## config.mk

```make
export PLATFORM = asap7
export DESIGN_NAME = time_setter
export DESIGN_NICKNAME = d
export VERILOG_FILES = /design/src/rtl/clock_pkg.sv /design/src/rtl/btn_debounce.sv /design/src/rtl/time_setter.sv
export SDC_FILE = /design/constraint.sdc
export NUM_CORES = 1
export LEC_CHECK = 0
export BUFFER_PORTS_ARGS = -buffer_cell BUFx2_ASAP7_75t_R
export CAP_MARGIN = 20
export CORE_MARGIN = 0.75
export CORE_UTILIZATION = 25
export CORNER = WC
export CTS_CLUSTER_SIZE = 12
export DETAILED_ROUTE_END_ITERATION = 6
export PLACE_DENSITY = 0.52
export SLEW_MARGIN = 10
export SYNTH_ARGS = -nofsm -noshare
export SYNTH_HDL_FRONTEND = slang
export SYNTH_HIERARCHICAL = 1
export SYNTH_MINIMUM_KEEP_SIZE = 0
export SYNTH_SLANG_ARGS = --single-unit
```

## constraint.sdc

```tcl
# times in ps, capacitances in fF
create_clock -name clk -period 405 [get_ports clk]
set_clock_uncertainty 5 [all_clocks]
set_input_delay 60.75 -clock clk [delete_from_list [all_inputs] [get_ports clk]]
set_output_delay 60.75 -clock clk [all_outputs]
set_load 2 [all_outputs]
```

## src/rtl/clock_pkg.sv

```systemverilog
// Shared types and constants for the digital clock time-entry path.
package clock_pkg;

    localparam int unsigned TW = 6;

    localparam logic [TW-1:0] HOUR_MAX   = 6'd23;
    localparam logic [TW-1:0] MINSEC_MAX = 6'd59;

    localparam logic [1:0] FLD_NONE = 2'd0;
    localparam logic [1:0] FLD_HOUR = 2'd1;
    localparam logic [1:0] FLD_MIN  = 2'd2;
    localparam logic [1:0] FLD_SEC  = 2'd3;

    localparam int unsigned NBTN     = 5;
    localparam int unsigned BTN_TIME = 0;
    localparam int unsigned BTN_ALM  = 1;
    localparam int unsigned BTN_SEL  = 2;
    localparam int unsigned BTN_INC  = 3;
    localparam int unsigned BTN_DEC  = 4;

    typedef enum logic [2:0] {
        ST_IDLE,
        ST_SET_HOUR,
        ST_SET_MIN,
        ST_SET_SEC,
        ST_COMMIT
    } state_t;

    // Wrap-around step; simultaneous up and down cancel out.
    function automatic logic [TW-1:0] wrap_step(input logic [TW-1:0] val,
                                                input logic [TW-1:0] max,
                                                input logic          up,
                                                input logic          dn);
        logic [TW-1:0] res;
        res = val;
        if (up && !dn)
            res = (val == max) ? '0 : val + 1'b1;
        else if (dn && !up)
            res = (val == '0) ? max : val - 1'b1;
        return res;
    endfunction

endpackage

```

## src/rtl/btn_debounce.sv

```systemverilog
// One raw push-button: 2-flop synchronizer, debounce counter and a
// single-cycle pulse on each debounced press.
module btn_debounce #(
    parameter int unsigned DEB_CYCLES = 16
) (
    input  logic clk,
    input  logic rst,
    input  logic i_btn,
    output logic o_press
);

    localparam int unsigned   CW       = 16;
    localparam logic [CW-1:0] CNT_LAST = CW'(DEB_CYCLES - 1);

    logic          r_sync1;
    logic          r_sync2;
    logic          r_level;
    logic          r_pulse;
    logic [CW-1:0] r_cnt;

    always_ff @(posedge clk) begin
        if (rst) begin
            r_sync1 <= 1'b0;
            r_sync2 <= 1'b0;
            r_level <= 1'b0;
            r_pulse <= 1'b0;
            r_cnt   <= '0;
        end else begin
            r_sync1 <= i_btn;
            r_sync2 <= r_sync1;
            r_pulse <= 1'b0;
            // Any sample agreeing with the current level restarts the run.
            if (r_sync2 != r_level) begin
                if (r_cnt == CNT_LAST) begin
                    r_level <= r_sync2;
                    r_cnt   <= '0;
                    r_pulse <= r_sync2;
                end else begin
                    r_cnt <= r_cnt + 1'b1;
                end
            end else begin
                r_cnt <= '0;
            end
        end
    end

    assign o_press = r_pulse;

endmodule

```

## src/rtl/time_setter.sv

```systemverilog
// Button-driven hour/min/sec entry for the clock: debounced buttons walk the
// fields and a one-cycle time_c/alm_c strobe commits the edited value.
module time_setter
    import clock_pkg::*;
#(
    parameter int unsigned DEB_CYCLES = 16
) (
    input  logic          clk,
    input  logic          rst,
    input  logic          btn_time,
    input  logic          btn_alm,
    input  logic          btn_sel,
    input  logic          btn_inc,
    input  logic          btn_dec,
    output logic [TW-1:0] hour,
    output logic [TW-1:0] min,
    output logic [TW-1:0] sec,
    output logic          time_c,
    output logic          alm_c,
    output logic          editing,
    output logic [1:0]    field,
    output logic          target
);

    logic [NBTN-1:0] w_raw;
    logic [NBTN-1:0] w_press;

    assign w_raw = {btn_dec, btn_inc, btn_sel, btn_alm, btn_time};

    for (genvar g = 0; g < NBTN; g++) begin : g_deb
        btn_debounce #(.DEB_CYCLES(DEB_CYCLES)) u_deb (
            .clk    (clk),
            .rst    (rst),
            .i_btn  (w_raw[g]),
            .o_press(w_press[g])
        );
    end

    logic w_p_time, w_p_alm, w_p_sel, w_p_inc, w_p_dec, w_abort;

    assign w_p_time = w_press[BTN_TIME];
    assign w_p_alm  = w_press[BTN_ALM];
    assign w_p_sel  = w_press[BTN_SEL];
    assign w_p_inc  = w_press[BTN_INC];
    assign w_p_dec  = w_press[BTN_DEC];
    assign w_abort  = w_p_time | w_p_alm;

    state_t        r_state, w_state_nx;
    logic [TW-1:0] r_hour, r_min, r_sec;
    logic [TW-1:0] w_hour_nx, w_min_nx, w_sec_nx;
    logic          r_target, w_target_nx;
    logic          r_editing, w_editing_nx;
    logic [1:0]    r_field, w_field_nx;
    logic          r_time_c, w_time_c_nx;
    logic          r_alm_c, w_alm_c_nx;

    always_comb begin
        w_state_nx  = r_state;
        w_hour_nx   = r_hour;
        w_min_nx    = r_min;
        w_sec_nx    = r_sec;
        w_target_nx = r_target;
        case (r_state)
            ST_IDLE: begin
                if (w_p_time) begin
                    w_state_nx  = ST_SET_HOUR;
                    w_target_nx = 1'b0;
                end else if (w_p_alm) begin
                    w_state_nx  = ST_SET_HOUR;
                    w_target_nx = 1'b1;
                end
            end
            ST_SET_HOUR: begin
                if (w_abort) begin
                    w_state_nx = ST_IDLE;
                end else begin
                    w_hour_nx = wrap_step(r_hour, HOUR_MAX, w_p_inc, w_p_dec);
                    if (w_p_sel) w_state_nx = ST_SET_MIN;
                end
            end
            ST_SET_MIN: begin
                if (w_abort) begin
                    w_state_nx = ST_IDLE;
                end else begin
                    w_min_nx = wrap_step(r_min, MINSEC_MAX, w_p_inc, w_p_dec);
                    if (w_p_sel) w_state_nx = ST_SET_SEC;
                end
            end
            ST_SET_SEC: begin
                if (w_abort) begin
                    w_state_nx = ST_IDLE;
                end else begin
                    w_sec_nx = wrap_step(r_sec, MINSEC_MAX, w_p_inc, w_p_dec);
                    if (w_p_sel) w_state_nx = ST_COMMIT;
                end
            end
            ST_COMMIT: w_state_nx = ST_IDLE;
            default:   w_state_nx = ST_IDLE;
        endcase
    end

    // Status outputs are decoded from the next state so they register together with it.
    always_comb begin
        w_editing_nx = 1'b0;
        w_field_nx   = FLD_NONE;
        case (w_state_nx)
            ST_SET_HOUR: begin w_editing_nx = 1'b1; w_field_nx = FLD_HOUR; end
            ST_SET_MIN:  begin w_editing_nx = 1'b1; w_field_nx = FLD_MIN;  end
            ST_SET_SEC:  begin w_editing_nx = 1'b1; w_field_nx = FLD_SEC;  end
            default:     begin w_editing_nx = 1'b0; w_field_nx = FLD_NONE; end
        endcase
        w_time_c_nx = (w_state_nx == ST_COMMIT) && !w_target_nx;
        w_alm_c_nx  = (w_state_nx == ST_COMMIT) &&  w_target_nx;
    end

    always_ff @(posedge clk) begin
        if (rst) begin
            r_state   <= ST_IDLE;
            r_hour    <= '0;
            r_min     <= '0;
            r_sec     <= '0;
            r_target  <= 1'b0;
            r_editing <= 1'b0;
            r_field   <= FLD_NONE;
            r_time_c  <= 1'b0;
            r_alm_c   <= 1'b0;
        end else begin
            r_state   <= w_state_nx;
            r_hour    <= w_hour_nx;
            r_min     <= w_min_nx;
            r_sec     <= w_sec_nx;
            r_target  <= w_target_nx;
            r_editing <= w_editing_nx;
            r_field   <= w_field_nx;
            r_time_c  <= w_time_c_nx;
            r_alm_c   <= w_alm_c_nx;
        end
    end

    assign hour    = r_hour;
    assign min     = r_min;
    assign sec     = r_sec;
    assign time_c  = r_time_c;
    assign alm_c   = r_alm_c;
    assign editing = r_editing;
    assign field   = r_field;
    assign target  = r_target;

endmodule

```

======== Word level (Yosys, flattened, before mapping) ========
Cells that the tools add are included.
storage, ports and cells
  input port bits ......................... 7
  logic and storage cells ................. 134
  register bits ........................... 127
  output and inout bits ................... 24
cells by class
  reduce and logical (&&, ||, !) cells .... 31
  $add $sub $neg .......................... 11
  equality and inequality tests ........... 20
  muxes and demuxes ....................... 26
  bitwise operators ....................... 12
operators by type and width
  kind                                                   number
  adder 16 x 1 -> 16 bit (second input constant)         5
  equality test 16 x 4 -> 1 bit (second input constant)  5
  two-way mux 6 bit                                      12
  OR reduction 3 bit                                     11
  two-way mux 3 bit                                      8
  adder 6 x 1 -> 6 bit (second input constant)           3
  zero test 6 bit                                        3
  subtractor 6 x 1 -> 6 bit (second input constant)      3
  equality test 3 x 2 -> 1 bit (second input constant)   4
  equality test 6 bit (second input constant)            2
  case mux 3 bit (4 select lines)                        1
  inverter 1 bit                                         11
  AND reduction 2 bit                                    5
  AND reduction 3 bit                                    3
  equality test 3 x 1 -> 1 bit (second input constant)   2
  equality test 6 x 5 -> 1 bit (second input constant)   1
  case mux 2 bit (3 select lines)                        1
  inequality test 1 bit                                  5
  logical AND 1 bit                                      4
  two-way mux 1 bit                                      4
  equality test 3 bit (second input constant)            1
  zero test 1 bit                                        3
  zero test 3 bit                                        1
  nonzero test 2 bit                                     1
  OR 1 bit                                               1

======== Logic depth before layout (Yosys ltp) ========
Gate-level depths: netlist of run 1.
  depth in word-level cells ............... 6
  gate-level depth with buffers ........... 9
  gate-level depth less buffers ........... 6

======== By module ========
The synthesis of run 1 kept the hierarchy.
modules (own cells, without submodules)
  module        area an instance (µm²)  times used  cells an instance  seq. area each (µm²)
  btn_debounce  12.480                  5           86                 5.832
  time_setter   28.066                  1           241                7.873

======== Least setup slack after synthesis of run 1 ========
No wires, ideal clock.
  path type ............................... reg2reg
  from .................................... reg g_deb[3].u_deb.r_pulse
  to ...................................... reg r_min[5], in the netlist min[5]
  cell stages (with the launch flop) ...... 9
  slack ................................... -20.3 ps
  arrival ................................. 392.0 ps
  data required time ...................... 371.7 ps
  setup time .............................. 28.3 ps
  buffers on the path ..................... 2
  clock period less this slack ............ 425.3 ps
  cell sequence ........................... DFFHQNx1 INVx1 BUFx6f XNOR2x1 OR5x1 BUFx6f OR5x1 OAI22x1 OA21x2
between the ends
  word-level cells in the longest chain between the ends .. 4
  elaborated cells between the ends (all ways) .. 6
  those cells by class .................... 1 x mux; 5 x reduce/logical
RTL lines
  what                                  RTL line            source
  start, declared                       btn_debounce.sv:18  logic r_pulse;
  start signal, assigned                btn_debounce.sv:37  r_pulse <= r_sync2;
  zero test 1 bit                       clock_pkg.sv:38     else if (dn && !up)
  logical AND 1 bit                     clock_pkg.sv:38
  nonzero test 2 bit (no source line)   --
  AND reduction 3 bit (no source line)  --
  end signal, assigned                  time_setter.sv:130  r_min <= w_min_nx;
  end, declared                         time_setter.sv:49   logic [TW-1:0] r_hour, r_min, r_sec;
Several ways; a longest one is shown, not always the timed one.
A chain may end at the register's enable or synchronous reset.

======== Worst setup path in the final report of run 1 ========
  from .................................... reg g_deb[0].u_deb.r_pulse
  to ...................................... reg r_min[5], in the netlist min[5]
between the ends
  word-level cells in the longest chain between the ends .. 3
RTL lines
  what                                  RTL line            source
  start, declared                       btn_debounce.sv:18
  start signal, assigned                btn_debounce.sv:37
  OR 1 bit                              time_setter.sv:46   assign w_abort = w_p_time | w_p_alm;
  inverter 1 bit (no source line)       --
  AND reduction 3 bit (no source line)  --
No other way between the ends.

==> summary.md, run 1 <==
| Metric | Value |
|---|---|
| Status | `completed` |
| Post-Syn Nets | `678` |
| Crit-path cells | `INVx1 > OR2x2 > OR5x1 > BUFx3 > OA21x2 > OAI22x1 > OA21x2` |
| Gr busiest metal | `M2` |
| WP data required | `499 ps` |
| Die Area | `421 sq um` |
| Post-synthesis sequential area ratio | `0.409` |
| Filler cells | `around 1600` |
| Hold Fails Final Rpt | `0` |
| Synth Flop Type | `DFFHQNx1` |
| Sw Share | `0.218` |
| M3 GRT Util | `0.0839` |
| DR DRC count | `0` |
| Pleak | `between 1.5 and 2 uW` |
| Final core utilization | `0.296` |
| Row cnt | `70` |
| Crit-path leading delay family | `simple AND/OR/NAND/NOR gates` |
| RSZ-0062 raised after global routing | `true` |
| IO Port Bufs | `30` |
| Critical path data arrival time | `492 ps` |
| Maximum clock path buffer count | `2` |
| Seq pwr share | `0.485` |
| TritonCTS clock tree | `built` |
| Die Ht | `20.5 um` |
| CTS Buf Count | `17` |
| Congestion Overflow GR | `0` |
| Starting Density | `0.252` |
| Cell variety after synth | `34` |
| Core Area | `359 sq um` |
| Synthesized cell area | `90.5 sq um` |
| Asr flop ratio synth | `0` |
| NetSw | `about 130 uW` |
| Setup TNS | `0 ps` |
| Num Clock Sinks | `127` |
| Global-route wire length before repair | `around 2600 um` |
| Final min period | `398 ps` |
| Crit-path slowest cell | `OR5x1` |
| Post-DP HPWL | `1130 um` |
| Pre-Repair DR Iteration Count | `6` |
| Area grow syn2layout | `17.7%` |
| Largest net degree at the start of global routing | `17` |
| Worst Slack Setup Final | `about 7.3 ps` |
| M4 usage | `0.0162` |
| All-Layer GR Usage | `0.0455` |
| Pre-CTS WS | `6.18 ps` |
| Peak supply drop | `2.18 mV` |
| Drt total wl | `between 1500 and 2000 um` |
| Seq cells post-synth | `127` |
| Worst setup SP type | `register` |
| Clock Latency Late Sink | `123 ps` |
| DRT iter0 DRCs | `156` |
| Post-synthesis instance total | `about 670` |
| Root buffer cell | `BUFx4` |
| Critical path buffers and inverters | `2` |
| Fin. max-slew vios | `0` |
| Critical-path maximum fanout | `5` |
| Net count, final | `~800` |
| Crit path top cell by count | `OA21x2` |
| Synth area leaders | `DFFHQNx1 (41%), AND3x1 (4.5%), XOR2x2 (4.4%)` |
| MaxCap Viol Count | `0` |
| Via count | `6107` |
| Share of layout cells above drive strength 1 | `0.439` |
| DR vias/cell | `6.49` |
| Ports | `31` |
| Synthesized area per cell | `0.135 sq um` |
| Clock power share | `0.495` |
| Final setup vio count | `0` |
| Post-route ant nets | `0` |
| Slew @ Worst Pin | `129 ps` |
| Hold_ws | `11.8 ps` |
| Most frequent cell after synthesis | `DFFHQNx1` |
| Critical setup path kind | `reg -> reg` |
| Clk slew on worst S/H paths | `23 ps` |
| Logic pwr share | `0.020` |
| Top cell type's share of synthesized area | `0.409` |
| Max Clock Freq | `2510 MHz` |
| GP Congestion | `between 0.5 and 0.6` |
| Dominant cell type by area after synthesis | `DFFHQNx1` |
| Slew headroom | `0.598` |
| Htree depth | `4` |
| Most instantiated cells after synthesis | `DFFHQNx1 (127), INVx1 (59), AND3x1 (47)` |
| Tcrit/Tclk final | `0.982` |
| M2 Resource Use GR | `0.110` |
| Die W | `20.5 um` |
| Worst min-delay path class | `in -> reg` |
| Vias in the first global route | `5601` |
| Final Total Pwr | `about 610 uW` |
| Synthesis Warnings | `37` |
| Max incr delay on CP | `slightly below 100 ps` |
| Critical path capture point type | `register` |
| PD cells | `5720 mW/mm^2` |
| Routed len/inst | `1.63 um` |
| Ant diodes | `0` |
| Internal power | `between 400 and 500 uW` |
## logic make-up after synthesis
kind of cell / share of synthesized area
and+or+nand+nor: 0.312
DFF: 0.409
buffers and inverters: 0.0807
AOI/OAI and AO/OA: 0.128
xor gates and xnor gates: 0.0693
## sequential cells by signal, summed over array words and instances (netlist names), 3 cells and up
register             flops
r_state                  3
g_deb.u_deb/r_level      5
g_deb.u_deb/r_sync2      5
hour                     6
g_deb.u_deb/r_sync1      5
sec                      6
g_deb.u_deb/o_press      5
g_deb.u_deb/r_cnt       80
min                      6
## path summary, 6_finish.rpt
| kind | from | to | slack [ps] | cells after the start |
|---|---|---|---|---|
| worst max-delay path | g_deb[0].u_deb/o_press | min[5] | 7 | 7 |
| worst min-delay path | rst | g_deb[3].u_deb/r_sync2 | 12 | 3 |
| worst max register to register | g_deb[0].u_deb/o_press | min[5] | 7 | 7 |
| worst min register to register | g_deb[1].u_deb/r_sync1 | g_deb[1].u_deb/r_sync2 | 62 | 1 |
## cell usage in the layout, fill, tap and decap left out, types with 24 or more instances in the layout
cell type  Yosys  routed
OR3x1         35      35
AND3x1        47      47
OAI21x1       32      32
AND2x2        42      41
AO21x1        25      25
NAND2x1       35      35
XOR2x2        25      25
DFFHQNx1     127     125
AND4x1        28      28
INVx1         59      56
OA211x2       24      24
BUFx2         28     143
## power groups by stage
stage / Combinational [uW] / Clock (uW) / Sequential, uW
final: 12.4 / 302 / 295
after global routing: 13.1 / 319 / 295
after CTS: 12.6 / 309 / 295
after detailed placement: 11.1 / 0 / 305
after global placement: 11.2 / 0 / 305
after floorplan: 7.17 / 0 / 305
## layer usage
layer	routed length, um	part of all wire
M5	23	0.015
M2	707	0.46
M4	89	0.058
M6	0	0
M7	0	0
M3	716	0.47
## through the flow
stage,area [sq um],std cells
global route,106,941
detailed placement,99.7,892
floorplan,90.5,671
CTS,106,938
global placement,99.7,892
finish,106,941
## worst reg2reg max path, stage by stage (launching register included)
cell and delay [ps]:
DFFHQNx1 74, INVx1 17, OR2x2 44, OR5x1 98, BUFx3 44, OA21x2 38, OAI22x1 18, OA21x2 35
## layout make-up
cell class | count | area [sq um] | share of cell area
well taps | 140 | 4.08 | 0.0383
multi-input cells | 433 | 46.2 | 0.434
clock buffers | 21 | 4.11 | 0.0386
flip-flops and latches | 127 | 37.1 | 0.348
clock inverters | 10 | 1.14 | 0.0107
inverters | 61 | 2.74 | 0.0257
repair buffers | 149 | 11.1 | 0.105
## what timing repair did
action,CTS,global route
setup endpoints to repair,5,10
pin swaps,0,1
endpoints found under the hold margin,10,0
hold buffers,11,0
resized for setup,2,7
setup buffers,4,3
Note: power is estimated with default switching activity, not from simulation.
==> run 2, diff against run 1 <==
Settings changed: PLACE_DENSITY 0.52 to 0.51.
Clock period 405 ps to 390 ps, I/O delays scaled along.
==> run 2 against run 1 <==
Against the previous run: the run now ends with negative setup slack unresolved; core utilization increased by 1.0 points; clock-buffer cell count increased by 5; combinational power increased by 9%; first-iteration DRC count decreased by 40%; setup slack got worse by 11 ps; clock power increased by 33%; via count increased by 2.1%; global-route usage increased by 0.17 points.
==> summary.md, run 2 (synthesis results as in run 1) <==
| Metric | Value |
|---|---|
| Final min period | `~400 ps` |
| Commonest non-fill, non-tap cell in the layout | `BUFx2` |
| PD cells | `6560 mW/mm^2` |
| Maximum clock path buffer count | `2` |
| Hold Fails Final Rpt | `0` |
| Crit-path slowest cell | `OR5x1` |
| Slew @ Worst Pin | `137 ps` |
| Post-DP HPWL | `1160 um` |
| Critical path capture point type | `register` |
| Share of layout cells above drive strength 1 | `0.459` |
| Largest net degree at the start of global routing | `17` |
| Violated checks | `negative setup slack` |
| Htree depth | `4` |
| WP data required | `486 ps` |
| Die Ht | `between 20 and 25 um` |
| Pleak | `1.66 uW` |
| RSZ-0062 raised after global routing | `true` |
| GP Congestion | `0.532` |
| Pre-Repair DR Iteration Count | `4` |
| Critical-path maximum fanout | `5` |
| MaxCap Viol Count | `0` |
| Core Area | `359 sq um` |
| Clock Latency Late Sink | `125 ps` |
| Post-DP Area | `roughly 100 sq um` |
| Via count | `approximately 6200` |
| Critical path data arrival time | `~500 ps` |
| Post-route ant nets | `0` |
| Critical path buffers and inverters | `2` |
| Crit-path cells | `INVx1 > OR2x2 > OR5x1 > BUFx3 > OA21x2 > OAI22x1 > OA21x2` |
| Final setup vio count | `2` |
| Area grow syn2layout | `21.7%` |
| Die W | `20.5 um` |
| Ant diodes | `0` |
| Filler cells | `roughly 1600` |
| Status | `finished, violations left` |
| Final Total Pwr | `723 uW` |
| DR vias/cell | `6.44` |
| Area of the multi-input gates | `roughly 46 sq um` |
| Commonest non-fill, non-tap cells in the layout | `BUFx2 (157), DFFHQNx1 (126), INVx1 (54)` |
| Net count, final | `823` |
| Global-route wire length before repair | `2650 um` |
| Row cnt | `70` |
| Pre-CTS WS | `-5.04 ps` |
| Register Area | `37.0 sq um` |
| IO Port Bufs | `30` |
| Max reg flops | `80` |
| Crit-path leading delay family | `simple AND/OR/NAND/NOR gates` |
| All-Layer GR Usage | `0.0472` |
| Num Clock Sinks | `between 100 and 150` |
| Drt total wl | `1580 um` |
| Vias in the first global route | `5817` |
| Worst min-delay path class | `in -> reg` |
| Final Instance Area | `around 110 sq um` |
| Fin. max-slew vios | `0` |
| Starting Density | `0.252` |
| Worst setup SP type | `register` |
| Ports | `31` |
| Tcrit/Tclk final | `1.01` |
| Root buffer cell | `BUFx4` |
| Clk slew on worst S/H paths | `between 20 and 25 ps` |
| CTS Buf Count | `17` |
| Critical setup path kind | `reg -> reg` |
| Slew headroom | `0.571` |
| DRT iter0 DRCs | `between 90 and 100` |
| Max incr delay on CP | `96 ps` |
| Max Clock Freq | `2540 MHz` |
| Largest Register | `g_deb.u_deb/r_cnt` |
| Routed len/inst | `1.63 um` |
| Peak supply drop | `about 3 mV` |
| Worst Slack Setup Final | `-3.26 ps` |
| Crit path top cell by count | `OA21x2` |
| Die Area | `between 400 and 500 sq um` |
| DR DRC count | `0` |
| TritonCTS clock tree | `built` |
| Congestion Overflow GR | `0` |
[run 2: changes by cell type in the layout (fill, tap and decap cells not counted), sizes merged]
cell	change
BUF	+32
INV	-4
CKINVDC	-1
[run 2: worst register-to-register path, delay by kind of cell (launching register included)]
kind            cells  stage delay, ps
compound gates      3              91
buf+inv             2              59
flops               1              74
simple gates        2             141
[run 2: final timing paths]
path	to	slack, ps	cells after the start	from
setup reg to reg	min[5]	-3	7	g_deb[0].u_deb/o_press
hold reg to reg	g_deb[4].u_deb/r_sync2	62	1	g_deb[4].u_deb/r_sync1
hold / removal	g_deb[4].u_deb/r_sync1	12	4	btn_dec
setup / recovery	min[5]	-3	7	g_deb[0].u_deb/o_press
[run 2: metrics by stage]
stage / hold WS (ps) / setup TNS (ps) / instances / util
floorplan: 46.3 / -104 / 671 / -
global route: 2.32 / -31.6 / 968 / 0.307
global placement: 66.4 / -2.87 / 905 / 0.280
detailed placement: 66.9 / -5.04 / 905 / 0.280
finish: 12.0 / -3.49 / 968 / 0.307
CTS: 6.58 / -3.35 / 953 / 0.303
[run 2: what timing repair did]
item | in CTS | in global routing
pin swaps | 0 | 11
setup endpoints to repair | 10 | 28
resized for setup | 6 | 13
endpoints found under the hold margin | 7 | 0
hold buffers | 11 | 0
setup buffers | 6 | 15
[run 2: routing by layer]
layer / track usage / routed length [um] / share of wire / vias to the layer above
M7: 0 / 0 / 0 / -
M6: 0 / 0 / 0 / 0
M5: 0.0143 / 30 / 0.019 / 0
M4: 0.0155 / 80 / 0.051 / 34
M3: 0.0891 / 750 / 0.47 / 199
M2: 0.112 / 721 / 0.46 / 3360
M1: - / - / - / 2641
[run 2: area by class of cell]
cell class              instances  share of cell area
multi-input cells             433               0.419
flip-flops and latches        127               0.336
repair buffers                176               0.122
clock buffers                  26              0.0559
well taps                     140              0.0371
inverters                      61              0.0253
clock inverters                 5             0.00477
[run 2: power breakdown]
group / internal, uW / switching (uW) / leakage [uW] / total [uW]
logic: 6.23 / 6.11 / 1.20 / 13.5
registers: 305 / 0.730 / 0.321 / 306
clock network: 271 / 132 / 0.140 / 403
total: 582 / 139 / 1.66 / 723
==> run 3, diff against run 2 <==
Settings changed: SYNTH_HIERARCHICAL 1 to not set, SYNTH_MINIMUM_KEEP_SIZE 0 to not set.
==> run 3 against run 2 <==
Against the previous run: the flow still finishes with violations (negative setup slack); sequential power is essentially flat; largest cell class unchanged; power shrank 8.7%; register-to-register slack lost 31 ps; via count shrank 4.3%; design area shrank 0.71%; setup slack lost 31 ps.
==> summary.md, run 3 <==
| Metric | Value |
|---|---|
| Status | `finished, violations left` |
| Violated checks | `negative setup slack` |
| MaxCap Viol Count | `0` |
| Crit-path leading delay family | `simple AND/OR/NAND/NOR gates` |
| Maximum clock path buffer count | `2` |
| Starting Density | `0.252` |
| Pre-Repair DR Iteration Count | `3` |
| DR vias/cell | `6.09` |
| HP Start | `btn_sel` |
| Critical path capture point type | `register` |
| DR WL M4 | `approximately 58 um` |
| Ports | `31` |
| Worst Hold Path EP | `g_deb[2].u_deb.r_sync1` |
| Worst Reg-to-Reg Cells | `5` |
| Commonest non-fill, non-tap cells in the layout | `BUFx2 (153), DFFHQNx1 (127), AND3x1 (68)` |
| Final min period | `424 ps` |
| Largest net degree at the start of global routing | `22` |
| Critical setup path kind | `reg -> reg` |
| Hold Fails Final Rpt | `0` |
| Crit-path cells | `OR5x2 > OR4x2 > OR5x1 > XOR2x2 > AND2x4` |
| Final Instance Area | `approximately 110 sq um` |
| Filler cells | `around 1500` |
| Highest routed layer | `M5` |
| Pleak | `1.67 uW` |
| CTS Buf Count | `17` |
| Htree depth | `4` |
| DRT iter0 DRCs | `132` |
| Asr flop ratio synth | `0` |
| Root buffer cell | `BUFx4` |
| Fin. max-slew vios | `0` |
| Critical R2R Launch | `g_deb[3].u_deb.r_cnt[4]` |
| Worst setup SP type | `register` |
| Reg-to-Reg End | `g_deb[3].u_deb.r_cnt[15]` |
| Clock Latency Late Sink | `124 ps` |
| Synthesis Warnings | `1` |
| CP Launch Point | `g_deb[3].u_deb.r_cnt[4]` |
| Vias in the first global route | `5596` |
| Worst min-delay path class | `in -> reg` |
| Share of layout cells above drive strength 1 | `0.429` |
| DR DRC count | `0` |
| Critical path data arrival time | `528 ps` |
| Post-DP Area | `slightly below 100 sq um` |
| Tcrit/Tclk final | `1.09` |
| Peak supply drop | `2.90 mV` |
| Drt total wl | `1520 um` |
| GP Congestion | `0.542` |
| Post-synthesis instance total | `~640` |
| Final Total Pwr | `660 uW` |
| Post-DP HPWL | `~1100 um` |
| Critical-path maximum fanout | `3` |
| PD cells | `6030 mW/mm^2` |
| Worst Slack Setup Final | `-33.9 ps` |
| RSZ-0062 raised after global routing | `true` |
| Row cnt | `68` |
| Commonest non-fill, non-tap cell in the layout | `BUFx2` |
| Synthesized cell area | `85.4 sq um` |
| Max incr delay on CP | `between 90 and 100 ps` |
| Most instantiated cells after synthesis | `DFFHQNx1 (127), AND3x1 (68), NAND2x1 (65)` |
| Clk slew on worst S/H paths | `22 ps` |
| Largest Register | `g_deb.u_deb.r_cnt` |
| Post-Syn Nets | `649` |
| Register Area | `between 30 and 40 sq um` |
| Top cell type's share of synthesized area | `0.434` |
| Die Ht | `about 20 um` |
| Slew headroom | `0.655` |
| Critical path buffers and inverters | `0` |
| Post-route ant nets | `0` |
| Wl on M2 | `684 um` |
| Synth area leaders | `DFFHQNx1 (43%), AND3x1 (7.0%), NAND2x1 (6.7%)` |
| Dominant cell type by area after synthesis | `DFFHQNx1` |
| Num Clock Sinks | `127` |
| Global-route wire length before repair | `2480 um` |
| Ant diodes | `0` |
| Die Area | `399 sq um` |
| TritonCTS clock tree | `built` |
| Routed len/inst | `1.55 um` |
| Final setup vio count | `23` |
| Synth Flop Type | `DFFHQNx1` |
| Crit-path slowest cell | `OR5x2` |
| Routed M3 length | `between 700 and 800 um` |
| Area of the multi-input gates | `43.8 sq um` |
| Seq cells post-synth | `127` |
| Post-synthesis sequential area ratio | `0.434` |
| Most frequent cell after synthesis | `DFFHQNx1` |
| Cell variety after synth | `32` |
| Synthesized area per cell | `0.133 sq um` |
| IO Port Bufs | `30` |
| Slew @ Worst Pin | `111 ps` |
| Max reg flops | `80` |
| All-Layer GR Usage | `0.0464` |
| Die W | `20.0 um` |
| Area grow syn2layout | `28.1%` |
| WP data required | `494 ps` |
| Net count, final | `838` |
| Congestion Overflow GR | `0` |
| Via count | `between 5000 and 6000` |
| R2r setup slk | `-34 ps` |
| Worst hold stages | `4` |
| Max Clock Freq | `2360 MHz` |
| Core Area | `339 sq um` |
[run 3: final cells by class]
cell class | count | share of cell area
clock buffers | 23 | 0.0435
clock inverters | 9 | 0.00747
inverters | 52 | 0.0217
multi-input cells | 426 | 0.401
flip-flops and latches | 127 | 0.339
well taps | 136 | 0.0363
repair buffers | 207 | 0.152
[run 3: worst max path at each step]
stage / endpoint / slack [ps] / cells past startpoint
after floorplan: g_deb[3].u_deb.r_cnt[15] / -83 / 5
after global placement: g_deb[3].u_deb.r_cnt[15] / -48 / 5
after detailed placement: g_deb[3].u_deb.r_cnt[15] / -50 / 5
after CTS: g_deb[3].u_deb.r_cnt[10] / -31 / 6
after global routing: g_deb[3].u_deb.r_cnt[15] / -44 / 5
final: g_deb[3].u_deb.r_cnt[15] / -34 / 5
[run 3: where the power goes]
group | leakage [uW] | switching [uW] | internal (uW)
clock network | 0.112 | 130 | 209
registers | 0.321 | 0.920 | 305
logic | 1.23 | 6.43 | 6.28
[run 3: stage by stage]
stage / std cells / hold WS, ps / utilization / worst slack (ps) / setup TNS, ps
6_report: 980 / 11.4 / 0.322 / -33.9 / -298
5_1_grt: 980 / 5.47 / 0.322 / -43.9 / -687
4_1_cts: 956 / 8.04 / 0.315 / -31.0 / -322
3_5_place_dp: 889 / 66.6 / 0.289 / -49.7 / -411
3_3_place_gp: 889 / 67.2 / 0.289 / -47.9 / -396
2_1_floorplan: 642 / 63.1 / - / -83.3 / -885
[run 3: per-layer routing]
layer  track usage  vias to the layer above
M1               -                     2607
M2           0.107                     3163
M3          0.0903                      162
M4          0.0137                       35
M5          0.0146                        0
M6               0                        0
M7               0                        -
[run 3: timing repair]
action / in CTS / in global routing
endpoints found under the hold margin: 6 / 0
resized for setup: 21 / 35
setup buffers: 23 / 24
gates cloned: 0 / 1
hold buffers: 12 / 0
endpoints found under the setup margin: 46 / 69
pin swaps: 31 / 36
[run 3: cell families after synthesis]
group	after synthesis	share of synthesized area
buffers and inverters	89	0.0582
AND/OR/NAND/NOR	321	0.354
AO/OA/AOI/OAI	73	0.0937
flip-flops	127	0.434
XOR/XNOR	32	0.0601
[run 3: worst min-delay path, cell delays in order]
cell	delay, ps
BUFx2	23
BUFx2	26
BUFx2	26
AND2x2	27
